## src/rtl/soglia_pkg.sv

```systemverilog
// rtl/soglia_pkg.sv - shared types and helpers for the multi-channel threshold alarm
package soglia_pkg;

   typedef enum logic [1:0] {
      IDLE    = 2'd0,
      PENDING = 2'd1,
      ALARM   = 2'd2,
      ACKED   = 2'd3
   } ch_state_t;

   // An acknowledge arriving with a release sample takes the ACKED path so the clear pulse is not lost.
   localparam bit ACK_OVER_RELEASE = 1'b1;

   function automatic int cnt_width(input int persist);
      return (persist < 1) ? 1 : $clog2(persist + 1);
   endfunction

endpackage

```

## src/rtl/soglia_multi_alarm_if.sv

```systemverilog
// rtl/soglia_multi_alarm_if.sv - level/threshold inputs, acknowledge and alarm outputs bundle
interface soglia_multi_alarm_if #(
   parameter int NCH  = 4,
   parameter int MAXB = 9
);
   logic                  sw;
   logic [NCH-1:0]        ch_en;
   logic [NCH-1:0]        dir;
   logic                  sample_valid;
   logic [NCH*MAXB-1:0]   livello;
   logic [NCH*MAXB-1:0]   soglia;
   logic                  change;
   logic                  enchange_al;
   logic [NCH-1:0]        alarm;
   logic [NCH-1:0]        clear;
   logic                  alarm_any;

   modport master (
      output sw, ch_en, dir, sample_valid, livello, soglia, change, enchange_al,
      input  alarm, clear, alarm_any
   );

   modport slave (
      input  sw, ch_en, dir, sample_valid, livello, soglia, change, enchange_al,
      output alarm, clear, alarm_any
   );
endinterface

```

## src/rtl/soglia_ch.sv

```systemverilog
// rtl/soglia_ch.sv - one channel: compare, persistence counter, hysteresis release, ack FSM
module soglia_ch
   import soglia_pkg::*;
#(
   parameter int MAXB    = 9,
   parameter int PERSIST = 3,
   parameter int HYST    = 8,
   parameter int LATCH   = 1
) (
   input  logic            clk,
   input  logic            rst_n,
   input  logic            active,
   input  logic            dir,
   input  logic            valid,
   input  logic            ack,
   input  logic [MAXB-1:0] livello,
   input  logic [MAXB-1:0] soglia,
   output logic            alarm,
   output logic            clear
);
   localparam int              CW       = cnt_width(PERSIST);
   localparam logic [CW-1:0]   CNT_LAST = CW'(PERSIST - 1);
   localparam logic [MAXB:0]   HYST_X   = (MAXB+1)'(HYST);
   localparam logic [MAXB:0]   TOP_X    = {1'b0, {MAXB{1'b1}}};

   ch_state_t     state;
   logic [CW-1:0] cnt;
   logic [MAXB:0] lv_x, th_x;
   logic          trip, rel, rel_go;

   assign lv_x = {1'b0, livello};
   assign th_x = {1'b0, soglia};
   assign trip = dir ? (livello >= soglia) : (livello <= soglia);

   // Bands that would wrap past 0 or past full scale disable release entirely.
   assign rel    = dir ? ((th_x >= HYST_X) && (lv_x < th_x - HYST_X))
                       : ((th_x + HYST_X <= TOP_X) && (lv_x > th_x + HYST_X));
   assign rel_go = (LATCH == 0) && valid && rel;

   always_ff @(posedge clk or negedge rst_n) begin
      if (!rst_n) begin
         state <= IDLE;
         cnt   <= '0;
         alarm <= 1'b0;
         clear <= 1'b0;
      end else if (!active) begin
         state <= IDLE;
         cnt   <= '0;
         alarm <= 1'b0;
         clear <= 1'b0;
      end else begin
         clear <= 1'b0;
         case (state)
            IDLE: begin
               if (valid && trip) begin
                  cnt <= CW'(1);
                  if (PERSIST <= 1) begin
                     state <= ALARM;
                     alarm <= 1'b1;
                  end else begin
                     state <= PENDING;
                  end
               end
            end
            PENDING: begin
               if (valid && trip) begin
                  cnt <= cnt + CW'(1);
                  if (cnt >= CNT_LAST) begin
                     state <= ALARM;
                     alarm <= 1'b1;
                  end
               end else if (valid) begin
                  state <= IDLE;
                  cnt   <= '0;
               end
            end
            ALARM: begin
               if (ack && (ACK_OVER_RELEASE || !rel_go)) begin
                  state <= ACKED;
                  alarm <= 1'b0;
                  clear <= 1'b1;
               end else if (rel_go) begin
                  state <= IDLE;
                  alarm <= 1'b0;
                  cnt   <= '0;
               end
            end
            ACKED: begin
               if (valid && rel) begin
                  state <= IDLE;
                  cnt   <= '0;
               end
            end
            default: begin
               state <= IDLE;
               cnt   <= '0;
               alarm <= 1'b0;
            end
         endcase
      end
   end
endmodule

```

## src/rtl/soglia_multi_alarm.sv

```systemverilog
// rtl/soglia_multi_alarm.sv - NCH-channel threshold alarm with shared acknowledge
module soglia_multi_alarm
   import soglia_pkg::*;
#(
   parameter int NCH     = 4,
   parameter int MAXB    = 9,
   parameter int PERSIST = 3,
   parameter int HYST    = 8,
   parameter int LATCH   = 1
) (
   input  logic clk,
   input  logic rst_n,
   soglia_multi_alarm_if.slave bus
);
   logic           ack;
   logic [NCH-1:0] alarm_w;
   logic [NCH-1:0] clear_w;

   assign ack = bus.change & bus.enchange_al;

   for (genvar i = 0; i < NCH; i++) begin : g_ch
      soglia_ch #(
         .MAXB    (MAXB),
         .PERSIST (PERSIST),
         .HYST    (HYST),
         .LATCH   (LATCH)
      ) u_ch (
         .clk     (clk),
         .rst_n   (rst_n),
         .active  (bus.sw & bus.ch_en[i]),
         .dir     (bus.dir[i]),
         .valid   (bus.sample_valid),
         .ack     (ack),
         .livello (bus.livello[i*MAXB +: MAXB]),
         .soglia  (bus.soglia[i*MAXB +: MAXB]),
         .alarm   (alarm_w[i]),
         .clear   (clear_w[i])
      );
   end

   assign bus.alarm     = alarm_w;
   assign bus.clear     = clear_w;
   assign bus.alarm_any = |alarm_w;
endmodule
```

## src/flat_wrapper.sv

```systemverilog
// flat-port wrapper written by rule: the top's interface ports become plain ports
module soglia_multi_alarm_flat import soglia_pkg::*;
#(
   parameter int NCH     = 4,
   parameter int MAXB    = 9,
   parameter int PERSIST = 3,
   parameter int HYST    = 8,
   parameter int LATCH   = 1
)
  (clk, rst_n, bus_sw, bus_ch_en, bus_dir, bus_sample_valid, bus_livello, bus_soglia, bus_change, bus_enchange_al, bus_alarm, bus_clear, bus_alarm_any);
  soglia_multi_alarm_if #(.NCH(NCH), .MAXB(MAXB)) bus_i ();
  input  logic clk;
  input  logic rst_n;
  input wire logic [$bits(bus_i.sw)-1:0] bus_sw;
  input wire logic [$bits(bus_i.ch_en)-1:0] bus_ch_en;
  input wire logic [$bits(bus_i.dir)-1:0] bus_dir;
  input wire logic [$bits(bus_i.sample_valid)-1:0] bus_sample_valid;
  input wire logic [$bits(bus_i.livello)-1:0] bus_livello;
  input wire logic [$bits(bus_i.soglia)-1:0] bus_soglia;
  input wire logic [$bits(bus_i.change)-1:0] bus_change;
  input wire logic [$bits(bus_i.enchange_al)-1:0] bus_enchange_al;
  output wire logic [$bits(bus_i.alarm)-1:0] bus_alarm;
  output wire logic [$bits(bus_i.clear)-1:0] bus_clear;
  output wire logic [$bits(bus_i.alarm_any)-1:0] bus_alarm_any;
  assign bus_i.sw = bus_sw;
  assign bus_i.ch_en = bus_ch_en;
  assign bus_i.dir = bus_dir;
  assign bus_i.sample_valid = bus_sample_valid;
  assign bus_i.livello = bus_livello;
  assign bus_i.soglia = bus_soglia;
  assign bus_i.change = bus_change;
  assign bus_i.enchange_al = bus_enchange_al;
  assign bus_alarm = bus_i.alarm;
  assign bus_clear = bus_i.clear;
  assign bus_alarm_any = bus_i.alarm_any;
  soglia_multi_alarm #(.NCH(NCH), .MAXB(MAXB), .PERSIST(PERSIST), .HYST(HYST), .LATCH(LATCH)) u_core (.clk(clk), .rst_n(rst_n), .bus(bus_i));
endmodule
```

## config.mk

```make
export PLATFORM = asap7
export DESIGN_NAME = soglia_multi_alarm_flat
export DESIGN_NICKNAME = d
export VERILOG_FILES = /design/src/rtl/soglia_pkg.sv /design/src/rtl/soglia_multi_alarm_if.sv /design/src/rtl/soglia_ch.sv /design/src/rtl/soglia_multi_alarm.sv /design/src/flat_wrapper.sv
export SDC_FILE = /design/constraint.sdc
export NUM_CORES = 1
export LEC_CHECK = 0
export BUFFER_PORTS_ARGS = -buffer_cell BUFx2_ASAP7_75t_R
export CORE_UTILIZATION = 61
export CORNER = TC
export DETAILED_ROUTE_END_ITERATION = 8
export PLACE_DENSITY = 0.86
export SLEW_MARGIN = 20
export SYNTH_ARGS = -nofsm -noshare
export SYNTH_HDL_FRONTEND = slang
export SYNTH_HIERARCHICAL = 1
export SYNTH_MINIMUM_KEEP_SIZE = 0
export SYNTH_SLANG_ARGS = --single-unit
```

## constraint.sdc

```tcl
# times in ps, capacitances in fF
create_clock -name clk -period 595 [get_ports clk]
set_input_delay 59.5 -clock clk [delete_from_list [all_inputs] [get_ports clk]]
set_output_delay 59.5 -clock clk [all_outputs]
set_load 1 [all_outputs]
```

=== Word level (Yosys, flattened, before mapping) ===
Index checks and enable logic that the tools add are counted.

* Register bits: 24
* Bits of input ports: 86
* Output and inout bits: 9
* Logic and storage cells: 214

* $add $sub $neg: 12
* $lt $le $gt $ge: 28
* Eq/ne operators: 48
* Mux-type cells: 72
* Bitwise gates (word level): 5
* Reductions and logical operators: 33

{| class="wikitable"
|+ Operators by type and width
! kind !! count
|-
| $mux W2 || 30
|-
| $ne A3 B3 Y1 const B || 16
|-
| $add A9 B4 Y10 const B || 4
|-
| $gt A9 B10 Y1 || 4
|-
| $le A10 B9 Y1 const B || 4
|-
| $lt A9 B10 Y1 || 4
|-
| $sub A9 B4 Y10 const B || 4
|-
| $ge A9 B4 Y1 const B || 4
|-
| $ge A9 B9 Y1 || 4
|-
| $le A9 B9 Y1 || 4
|-
| $ne A4 B4 Y1 const B || 8
|-
| $pmux W2 S4 || 4
|-
| $reduce_and A4 Y1 || 8
|-
| $mux W1 || 30
|-
| $pmux W2 S3 || 4
|-
| $reduce_and A5 Y1 || 4
|-
| $eq A2 B2 Y1 const B || 8
|-
| $logic_and A1 B1 Y1 || 16
|-
| $ne A3 B1 Y1 const B || 4
|-
| $ne A3 B2 Y1 const B || 4
|-
| $add A2 B1 Y2 const B || 4
|-
| $eq A2 B1 Y1 const B || 4
|-
| $ge A2 B2 Y1 const B || 4
|-
| $logic_not A2 Y1 || 4
|-
| 4 further kinds || 14
|}

=== Logic depth before layout (Yosys ltp) ===
Gate-level depths: netlist (run 1).

* Depth after elaboration: 8
* Depth in mapped cells: 10
* Gate-level depth less buffers: 9

=== By module ===
Netlist (run 1), hierarchy kept.

{| class="wikitable"
|+ By module, submodules not included
! module !! instances !! cells an instance !! area an instance (um^2) !! sequential area each (um^2)
|-
| soglia_ch (u_core.g_ch[0].u_ch ...) || 3 || 168 || 19.829 || 2.274
|-
| soglia_ch (u_core.g_ch[3].u_ch) || 1 || 160 || 18.517 || 2.274
|-
| soglia_multi_alarm || 1 || 6 || 0.539 || 0.000
|}

=== Worst setup path after synthesis (run 1) ===
No wires, ideal clock.

* Path type: input to register
* From: input bus_soglia[31]
* To: register u_core.g_ch[3].u_ch.state[1]
* Setup time: 18.8 ps
* Data arrival time: 345.5 ps
* Required time: 576.2 ps
* Setup slack: 230.7 ps
* Stages: 10
* Path buffers: 1
* Cell sequence: BUFx3 -> OR3x1 -> OR2x2 -> XOR2x2 -> MAJx2 -> AOI21x1 -> OA211x2 -> OR4x2 -> NAND2x1 -> AO21x2

* Word-level cells in the longest chain between the ends: 7
* Elaborated cells on any way between the ends: 22
* Those cells by class: add/sub (2); order compare (6); eq/ne (4); mux (5); reduce/logical (5)

{| class="wikitable"
|+ Ends and longest elaborated chain
! item !! line !! source
|-
| start, declared || flat_wrapper.sv:19 || <nowiki>input wire logic [$bits(bus_i.soglia)-1:0] bus_soglia;</nowiki>
|-
| $add A9 B4 Y10 / $sub A9 B4 Y10 (equally long branches) || soglia_ch.sv:37, soglia_ch.sv:36 ||
|-
| $le A10 B9 Y1, or another cell as far along || soglia_ch.sv:37 || <nowiki>: ((th_x + HYST_X <= TOP_X) && (lv_x > th_x + HYST_X));</nowiki>
|-
| $logic_and A1 B1 Y1 (on tied branches) || soglia_ch.sv:37, soglia_ch.sv:36 ||
|-
| $mux W1 || soglia_ch.sv:36 || <nowiki>assign rel = dir ? ((th_x >= HYST_X) && (lv_x < th_x - HYST_X))</nowiki>
|-
| $logic_and A1 B1 Y1 || soglia_ch.sv:89 || <nowiki>if (valid && rel) begin</nowiki>
|-
| $ne A3 B3 Y1 (no line) || - ||
|-
| $reduce_and A5 Y1 (no line) || - ||
|-
| end signal, assigned || soglia_ch.sv:42 || <nowiki>state <= IDLE;</nowiki>
|-
| end signal, assigned || soglia_ch.sv:90 || <nowiki>state <= IDLE;</nowiki>
|-
| end signal, assigned || soglia_ch.sv:95 || <nowiki>state <= IDLE;</nowiki>
|-
| end, declared || soglia_ch.sv:26 || <nowiki>ch_state_t state;</nowiki>
|}

Several ways; a longest one is shown, not always the timed one.
A chain may end at the register's enable or synchronous reset.

=== Worst setup path in the final report (run 1) ===
* From: input bus_soglia[30]
* To: register u_core.g_ch[3].u_ch.state[1]

The elaborated chain is that of the path after synthesis.

==> summary.txt, run 1 <==
status: complete, no violations
DP Area: 84.2 um2
clock power share: 12.7%
Setup Skew: 3.21 ps
CTS tree: built
setup_tns: 0 ps
vias per cell: 7.82
# hold bufs at CTS: 0
# resized after CTS: 0
Post-Route WL: 1520 um
top post-synthesis cells by count: 87 x INVx1, 46 x OR3x1, 38 x XNOR2x2
Initial Util: 62.9%
Crit. End Element: register
Max-Cap Viols: 0
most used cell, CP: OA211x2
XOR/XNOR share of the synthesized area: 14.2%
Routed WL per cell: 1.83 um
clk buf depth: 2
Yosys reg bits: 24
Int Pwr: 108 uW
Max stage delay on crit path: 56 ps
Leak Pwr: 0.0606 uW
count leader, synth: INVx1
Placer Congestion: 0.556
Die W: 13.3 um
Slew @ Worst Pin: 106 ps
Hold Vio Cnt, Final: 0
commonest register cell after synthesis: DFFASRHQNx1
Top Layer Used: M5
Switching Fraction: 43.6%
CTS buffer count: 3
root buffer cell: BUFx4
Seq/Total Area, Yosys: 11.6%
post-synthesis cell count: 670
Setup Crit Path Kind: input pin to register
Worst R2R Start: u_core/g_ch[3].u_ch/state[0]$_DFFE_PN0P_
Final Instance Area: 84.6 um2
synth top area cells: DFFASRHQNx1 12%, XNOR2x2 7.8%, OR3x1 5.1%, INVx1 4.8%, OA211x2 4.8%
die area: 178 um2
fill cell count: 697
FFs w/ async S/R, synth: 100%
Core Box Area: 125 um2
wire length on M4: 142 um
fin crit share: 56.9%
Adder-Cell Fraction of Synth Area: 1.17%
number of buffers added on ports: 94
antenna-violating nets left: 0
first-pass GRT wire length: 2580 um
io pins: 95
delay-heaviest family, CP: compound AO/OA/AOI/OAI gates
Netlist cell types: 44
Core Rows: 41
WL M2: 540 um
Synth top area share: 11.6%
M3 WL: 779 um
Skew-Pair Late Insertion Delay: 54 ps
P&R area growth vs syn: 7.74%
All-Layer GR Usage: 10.2%
Psw: 83.5 uW
DRC viols: 0
WP data required: 632 ps
final net count: 836
critical path peak fanout: 12
PwrDens: 2260 nW/um2
largest family of logic cells by synthesized area: compound AO/OA/AOI/OAI gates
clock sinks: 24
headroom to the max-slew limit: 66.7%
post-DP HPWL: 1260 um
proportion of layout cells with a drive suffix above 1: 40.6%
grt ovf: 0
via count: 6,499
Post-Syn Area: 78.5 um2
simple-gate portion of the synthesized area: 29.3%
clk slew on worst S/H paths: 25 ps
initial DRC count: 168
Syn Area/Cell: 0.117 um2
# Post-CTS Setup Buffers: 0
final critical-path required period: 339 ps
n_diodes: 0
yosys warns: 37
Seq pwr share: 19.2%
Peak VDD IR: 2.84 mV
area leader, netlist: DFFASRHQNx1
compound-cell area share of the yosys netlist: 33.1%
vias in the first global route: 6,313
worst min path class: input pin to async pin
largest net degree at the start of global routing: 25
worst path bufs/invs: 1
H-Tree Depth: 1
CP Cell Sequence: BUFx2 > AND3x1 > XNOR2x1 > AOI211x1 > OA211x2 > OA21x2 > OA211x2 > OR4x2 > NAND2x1 > AO21x2
Die Span Y: 13.3 um
first drt pass iteration count: 4
beginning of the critical path: bus_soglia[30]
Combinational Power Share: 68.0%
CP max-delay cell: OR4x2
Slew Viols, Final: 0
RSZ-0062 raised after global routing: false
final setup violation count: 0
WP data arrival: 376 ps
Max Fclk: 2.95 GHz
Worst Setup Start Kind: input pin
path summary, 6_finish.rpt:
kind	end	slack, ps	cells after the start
worst max-delay path	u_core/g_ch[3].u_ch/state[1]$_DFFE_PN0P_	256	10
worst min-delay path	u_core/g_ch[2].u_ch/clear$_DFF_PN0_	17	1
worst max register to register	u_core/g_ch[3].u_ch/state[1]$_DFFE_PN0P_	283	6
worst min register to register	u_core/g_ch[2].u_ch/alarm$_DFFE_PN0P_	66	1
max in group asynchronous	u_core/g_ch[1].u_ch/cnt[0]$_DFFE_PN0P_	553	1
min in group clk	u_core/g_ch[2].u_ch/clear$_DFF_PN0_	48	3
cell type report:
cell class                      count  area (um2)  share of cell area (%)
Multi-Input combinational cell    516        61.0                    72.1
Sequential cell                    24        9.10                    10.8
Timing Repair Buffer               94        6.85                    8.10
Inverter                           87        3.81                    4.50
Tap cell                           82        2.39                    2.83
Tie cell                           24        1.05                    1.24
Clock buffer                        3       0.306                   0.362
Clock inverter                      1      0.0729                  0.0861
cells in the final DEF, fill, tap and decap left out, types with 10 or more instances in the layout:
cell / n
XOR2x2: 13
XNOR2x2: 38
AO22x1: 14
AND5x1: 14
AND4x1: 17
BUFx2: 94
OR3x1: 46
NAND2x1: 36
INVx1: 87
AOI21x1: 14
AO21x1: 37
TIEHIx1: 24
DFFASRHQNx1: 24
AND3x1: 36
XNOR2x1: 16
OR2x2: 23
AND2x2: 36
AO31x2: 12
OA211x2: 32
OR5x1: 10
OA21x2: 15
power groups by stage:
stage	sequential (uW)	combinational (uW)	clock [uW]
after floorplan	36.7	113	0
after global placement	37.6	127	0
after detailed placement	37.7	129	0
after CTS	36.8	130	24.6
after global routing	37.1	136	26.0
final	36.9	130	24.4
stage by stage:
stage               total power, uW  std cells  utilization, %  hold WS, ps  setup WS (ps)
finish                          192        831            67.7         16.8            256
global route                    199        831            67.7         17.0            249
CTS                             191        831            67.7         18.6            258
detailed placement              167        827            67.4         67.7            201
global placement                164        827            67.4         67.9            207
floorplan                       150        690               -         38.3            231
metal layers:
metal  vias to the layer above  GRT usage (%)
M1                        2562              -
M2                        3465           22.7
M3                         416           22.3
M4                          56           1.70
M5                           0           2.53
M6                           0              0
M7                           -              0
logic make-up (layout without fill, tap and decap cells):
| logic type | after synthesis | after routing |
|---|---|---|
| adders and majority gates | 7 | 7 |
| DFF | 24 | 24 |
| buffers and inverters | 126 | 185 |
| other | 4 | 24 |
| and+or+nand+nor | 243 | 243 |
| AOI/OAI and AO/OA | 198 | 198 |
| xor gates and xnor gates | 68 | 68 |
flip-flops by register name, indices dropped and copies added (netlist names):
signal                  cells
u_core/g_ch.u_ch/clear      4
u_core/g_ch.u_ch/alarm      4
u_core/g_ch.u_ch/state      8
u_core/g_ch.u_ch/cnt        8
No activity file was read; power rests on OpenSTA's default activity.
==> run 2: changes to the inputs <==
--- a/config.mk
+++ b/config.mk
@@ -6,10 +6,10 @@
 export NUM_CORES = 1
 export LEC_CHECK = 0
 export BUFFER_PORTS_ARGS = -buffer_cell BUFx2_ASAP7_75t_R
-export CORE_UTILIZATION = 61
+export CORE_UTILIZATION = 54
 export CORNER = TC
 export DETAILED_ROUTE_END_ITERATION = 8
-export PLACE_DENSITY = 0.86
+export PLACE_DENSITY = 0.81
 export SLEW_MARGIN = 20
 export SYNTH_ARGS = -nofsm -noshare
 export SYNTH_HDL_FRONTEND = slang
==> constraint.sdc (replaced) <==
# times in ps, capacitances in fF
create_clock -name clk -period 295 [get_ports clk]
set_input_delay 29.5 -clock clk [delete_from_list [all_inputs] [get_ports clk]]
set_output_delay 29.5 -clock clk [all_outputs]
set_load 1 [all_outputs]
==> run 2 against run 1 <==
Against the previous run: combinational power increased by 140%; flip-flop and latch count stayed put; sequential share of layout area shrank 1.4 points; critical endpoint is now u_core/g_ch[1].u_ch/state[0]$_DFFE_PN0P_; global-route usage down 0.24 points; sequential power increased by 99%; largest cell class unchanged.
==> summary.txt, run 2 (same netlist as run 1, synthesis figures left out) <==
worst min path class: input pin to async pin
n_diodes: 0
CTS buffer count: 3
Max stage delay on crit path: 45 ps
Slew Viols, Final: 0
Hold Vio Cnt, Final: 0
fin crit share: 98.6%
Die Span Y: 14.1 um
All-Layer GR Usage: 9.96%
Slew @ Worst Pin: 104 ps
Setup Crit Path Kind: input pin to register
vias per cell: 7.17
CP max-delay cell: AND4x1
antenna-violating nets left: 0
Setup WS post-layout: 4.23 ps
proportion of layout cells with a drive suffix above 1: 50.0%
Max-Cap Viols: 0
initial DRC count: 175
Top Registers: u_core/g_ch.u_ch/cnt (8), u_core/g_ch.u_ch/state (8)
WP data required: 333 ps
Peak VDD IR: 2.20 mV
headroom to the max-slew limit: 67.6%
largest net degree at the start of global routing: 25
vias in the first global route: 6,746
# Post-CTS Setup Buffers: 0
WL M2: 595 um
post-DP HPWL: 1420 um
CP Cell Sequence: BUFx2 > AND4x1 > XNOR2x2 > AND2x2 > OR3x1 > AO222x2 > AO221x1 > NAND2x1 > AO21x2
WP data arrival: 329 ps
H-Tree Depth: 1
Die W: 14.1 um
first-pass GRT wire length: 2770 um
clock sinks: 24
Routed WL per cell: 1.69 um
Post-Route WL: 1640 um
most common cell after layout, fill and taps aside: BUFx3
M3 GRT Util: 22.5%
final setup violation count: 0
clk buf depth: 2
Worst Setup Start Kind: input pin
P&R area growth vs syn: 24.0%
commonest non-fill, non-tap cells in the layout: 127 x BUFx3, 91 x BUFx2, 84 x INVx1
critical path peak fanout: 10
DRC viols: 0
via count: 6,959
Core Box Area: 142 um2
Core Rows: 44
first drt pass iteration count: 4
M2 Use GR: 21.8%
Setup Skew: 3.23 ps
wire length on M4: 127 um
root buffer cell: BUFx4
final critical-path required period: 291 ps
RSZ-0062 raised after global routing: false
Total Power: 433 uW
M3 WL: 864 um
Crit. End Element: register
Final Instance Area: 97.4 um2
clk slew on worst S/H paths: 26 ps
DP Area: 96.8 um2
Initial Util: 55.1%
Max Fclk: 3.44 GHz
die area: 198 um2
Placer Congestion: 0.587
PwrDens: 4450 nW/um2
Leak Pwr: 0.0776 uW
final net count: 969
Skew-Pair Late Insertion Delay: 54 ps
grt ovf: 0
number of buffers added on ports: 94
worst path bufs/invs: 1
post-placement setup slack: -57.9 ps
Top Usage Layer GRT: M3
delay-heaviest family, CP: simple AND/OR/NAND/NOR gates
io pins: 95
CTS tree: built
status: complete, no violations
M4 global-route usage: 1.64%
## run 2: cell count changes in the layout (fill, tap and decap cells not counted), moves of 3 or more
| cell | previous run | this run |
|---|---|---|
| BUFx3 | 0 | 127 |
| BUFx2 | 94 | 91 |
| INVx1 | 87 | 84 |
| AND2x2 | 36 | 33 |
| BUFx6f | 0 | 9 |
| AND2x4 | 0 | 3 |
| INVx2 | 0 | 3 |
## run 2: stage by stage
| step | hold WS [ps] | setup TNS [ps] | utilization, % | cells |
|---|---|---|---|---|
| after floorplan | 8.34 | -350 | - | 690 |
| after global placement | 48.4 | -936 | 68.0 | 965 |
| after detailed placement | 48.3 | -998 | 68.0 | 965 |
| after CTS | 3.20 | 0 | 68.3 | 970 |
| after global routing | 2.45 | 0 | 68.4 | 970 |
| final | 0.639 | 0 | 68.4 | 970 |
## run 2: final timing paths
path                            slack [ps]                                  endpoint  cells past startpoint                                     start
worst min-delay path                   0.6       u_core/g_ch[2].u_ch/clear$_DFF_PN0_                      2                                     rst_n
worst max register to register          25    u_core/g_ch[3].u_ch/cnt[1]$_DFFE_PN0P_                      6  u_core/g_ch[3].u_ch/state[1]$_DFFE_PN0P_
min in group clk                        18       u_core/g_ch[2].u_ch/clear$_DFF_PN0_                      3                              bus_ch_en[2]
worst min register to register          66     u_core/g_ch[2].u_ch/alarm$_DFFE_PN0P_                      1    u_core/g_ch[2].u_ch/cnt[1]$_DFFE_PN0P_
max in group asynchronous              268    u_core/g_ch[3].u_ch/cnt[1]$_DFFE_PN0P_                      2                                     rst_n
worst max-delay path                     4  u_core/g_ch[1].u_ch/state[0]$_DFFE_PN0P_                      9                            bus_soglia[13]
## run 2: where the power goes
group	internal, uW	total [uW]	switching (uW)
clock	20.0	49.9	29.9
combinational	170	310	140
sequential	65.1	73.4	8.32
total	255	433	179
## run 2: repair_timing
action	CTS	global route
hold buffers	1	0
endpoints found under the hold margin	24	0
endpoints found under the setup margin	2	5
pin swaps	0	2
resized for setup	2	3
## run 2: layout make-up
type | count | area [um2]
Inverter | 87 | 3.85
Clock buffer | 3 | 0.306
Fill cell | 748 | 45.0
Tap cell | 88 | 2.57
Tie cell | 24 | 1.05
Timing Repair Buffer | 227 | 19.1
Clock inverter | 1 | 0.0729
Multi-Input combinational cell | 516 | 61.4
Sequential cell | 24 | 9.10
## run 2: layer usage
metal  vias to the layer above  share of wire, %
M3                         365                53
M5                           2               3.3
M4                          58               7.7
M1                        2825                 -
M6                           0                 0
M7                           -                 0
M2                        3709                36
==> run 3: changes to the inputs <==
--- a/config.mk
+++ b/config.mk
@@ -5,11 +5,12 @@
 export SDC_FILE = /design/constraint.sdc
 export NUM_CORES = 1
 export LEC_CHECK = 0
+export ABC_AREA = 1
 export BUFFER_PORTS_ARGS = -buffer_cell BUFx2_ASAP7_75t_R
-export CORE_UTILIZATION = 54
+export CORE_UTILIZATION = 55
 export CORNER = TC
 export DETAILED_ROUTE_END_ITERATION = 8
-export PLACE_DENSITY = 0.81
+export PLACE_DENSITY = 0.8
 export SLEW_MARGIN = 20
 export SYNTH_ARGS = -nofsm -noshare
 export SYNTH_HDL_FRONTEND = slang
==> run 3 against run 2 <==
Against the previous run: the run now ends with negative hold slack unresolved; sequential power up 25%; routed wire length up 8.6%; cell count rose by 34%; first-iteration DRC count down 56%; critical path type unchanged; critical endpoint is now u_core/g_ch[1].u_ch/state[1]$_DFFE_PN0P_.
==> summary.txt, run 3 <==
M3 GRT Util: 20.3%
clock sinks: 24
M3 WL: 924 um
P&R area growth vs syn: 22.0%
most used cell, CP: AOI21x1
H-Tree Depth: 1
Hold Vio Cnt, Final: 1
# resized after CTS: 0
critical path peak fanout: 8
initial DRC count: 77
# hold bufs at CTS: 1
CTS tree: built
Die W: 15.6 um
Setup Crit Path Kind: input pin to register
most common cell after layout, fill and taps aside: INVx1
Netlist cell types: 35
vias in the first global route: 7,954
FF+latch area: 9.10 um2
FFs w/ async S/R, synth: 100%
M4 global-route usage: 1.56%
Initial Util: 55.7%
top post-synthesis cells by count: 164 x INVx1, 120 x NAND2x1, 112 x OAI21x1
first drt pass iteration count: 6
vias per cell: 6.18
Setup Skew: 2.57 ps
CTS buffer count: 3
commonest non-fill, non-tap cells in the layout: 164 x INVx1, 154 x BUFx3, 120 x NAND2x1
Max Fclk: 3.74 GHz
Slew @ Worst Pin: 114 ps
setup slack, reg-to-reg: 30 ps
Min Hold Slack: -0.813 ps
Max stage delay on crit path: 37 ps
PwrDens: 5050 nW/um2
Routed WL per cell: 1.38 um
post-placement setup slack: -33.9 ps
Seq pwr share: 14.5%
multi-input logic area: 81.0 um2
Skew-Pair Late Insertion Delay: 54 ps
Switching Fraction: 50.4%
area leader, netlist: OAI21x1
Slew Viols, Final: 0
WP data arrival: 304 ps
CP Cell Sequence: BUFx2 > NOR2x2 > NAND2x1 > XOR2x2 > XOR2x2 > NOR2x1 > AOI21x1 > OAI21x1 > AOI21x1 > OAI21x1 > NOR2x1 > AOI21x1
worst min path class: input pin to async pin
commonest register cell after synthesis: DFFASRHQNx1
WL M2: 681 um
Psw: 318 uW
final net count: 1,283
proportion of layout cells with a drive suffix above 1: 38.5%
fin crit share: 90.6%
Crit. End Element: register
Placer Congestion: 0.597
beginning of the critical path: bus_soglia[12]
Post-Syn Area: 102 um2
number of buffers added on ports: 94
CP max-delay cell: XOR2x2
headroom to the max-slew limit: 64.3%
# Post-CTS Setup Buffers: 0
Worst R2R Start: u_core/g_ch[3].u_ch/state[1]$_DFFE_PN0P_
R2R cell count: 8
status: complete, but fails checks
final setup violation count: 0
die area: 244 um2
clock power share: 8.2%
fill cell count: 1,036
clk slew on worst S/H paths: 27 ps
post-synthesis cell count: 935
Synth top area share: 12.8%
Post-Route WL: 1780 um
Leak Pwr: 0.0975 uW
count leader, synth: INVx1
io pins: 95
WP data required: 332 ps
Peak VDD IR: 2.24 mV
Reg-to-Reg End: u_core/g_ch[3].u_ch/state[0]$_DFFE_PN0P_
M2 Use GR: 21.2%
Core Box Area: 184 um2
wire length on M4: 134 um
DRC viols: 0
via count: 8,015
RSZ-0062 raised after global routing: false
antenna-violating nets left: 0
Seq/Total Area, Yosys: 8.90%
grt ovf: 0
root buffer cell: BUFx4
delay-heaviest family, CP: simple AND/OR/NAND/NOR gates
largest net degree at the start of global routing: 25
Core Rows: 50
All-Layer GR Usage: 9.24%
Die Span Y: 15.6 um
Combinational Power Share: 77.3%
Max-Cap Viols: 0
final critical-path required period: 267 ps
clk buf depth: 2
Top Usage Layer GRT: M2
Syn Area/Cell: 0.109 um2
Int Pwr: 312 uW
synth top area cells: OAI21x1 13%, AOI21x1 11%, NAND2x1 10%, DFFASRHQNx1 8.9%, NOR2x1 7.7%
Yosys reg bits: 24
Total Power: 630 uW
Setup WS post-layout: 27.8 ps
failing checks: negative hold slack
worst path bufs/invs: 1
first-pass GRT wire length: 3180 um
yosys warns: 37
Top Registers: u_core/g_ch.u_ch/cnt (8), u_core/g_ch.u_ch/state (8)
Worst Setup Start Kind: input pin
post-DP HPWL: 1680 um
n_diodes: 0
run 3: cell types whose count changed in the layout (fill, tap and decap cells not counted), moves of 20 or more:
cell,delta
OA211x2,-32
XNOR2x2,-20
OAI21x1,+104
NAND2x2,+29
AOI21x1,+79
NAND2x1,+84
INVx1,+80
NOR2x1,+82
NOR2x2,+27
XOR2x2,+26
BUFx3,+27
NAND3x1,+24
OR3x1,-42
run 3: cell families after synthesis:
kind of cell,share of synthesized area (%)
flops,8.90
compound gates,27.4
simple gates,41.4
buf+inv,11.7
other cells,0.171
fa+ha+maj,0.642
xor+xnor,9.79
run 3: worst reg2reg max path: stages, from the launching register on:
cell and delay (ps):
DFFASRHQNx1 81, NAND2x1 33, NOR2x1 27, AND2x2 31
INVx1 12, OAI21x1 16, AOI21x1 21, AOI21x1 17
NOR2x2 13
run 3: metal layers:
| metal | share of wire, % | up-vias |
|---|---|---|
| M1 | - | 3429 |
| M2 | 38 | 4231 |
| M3 | 52 | 310 |
| M4 | 7.5 | 45 |
| M5 | 2.5 | 0 |
| M6 | 0 | 0 |
| M7 | 0 | - |
run 3: cell type report:
class | instances | share of cell area, %
inverters | 176 | 6.38
multi-input cells | 706 | 65.0
clock inverters | 1 | 0.0585
tie cells | 24 | 0.842
flip-flops and latches | 24 | 7.29
repair buffers | 262 | 17.9
well taps | 100 | 2.34
clock buffers | 3 | 0.245
run 3: power groups by stage:
stage          Sequential (uW)  Combinational, uW  Clock, uW
2_1_floorplan             94.9                368          0
3_3_place_gp              93.5                481          0
3_5_place_dp              93.5                488          0
4_1_cts                   91.5                489       51.2
5_1_grt                   92.8                511       54.4
6_report                  91.6                487       51.4
run 3: worst max-delay path by stage:
stage / end / slack, ps / cells past startpoint
final: u_core/g_ch[1].u_ch/state[1]$_DFFE_PN0P_ / 28 / 12
after floorplan: u_core/g_ch[0].u_ch/state[1]$_DFFE_PN0P_ / 1 / 13
after detailed placement: u_core/g_ch[1].u_ch/state[1]$_DFFE_PN0P_ / -34 / 13
after CTS: u_core/g_ch[1].u_ch/state[1]$_DFFE_PN0P_ / 28 / 13
after global placement: u_core/g_ch[0].u_ch/cnt[0]$_DFFE_PN0P_ / -25 / 14
after global routing: u_core/g_ch[0].u_ch/cnt[0]$_DFFE_PN0P_ / 17 / 14
run 3: through the flow:
step	instance area [um2]	TNS (ps)	hold WS, ps	std cells	utilization [%]
floorplan	103	0	8.34	955	-
global placement	124	-393	48.5	1291	67.6
detailed placement	124	-501	49.4	1291	67.6
CTS	125	0	2.99	1296	67.9
global route	125	0	2.74	1296	67.9
finish	125	0	-0.813	1296	67.9
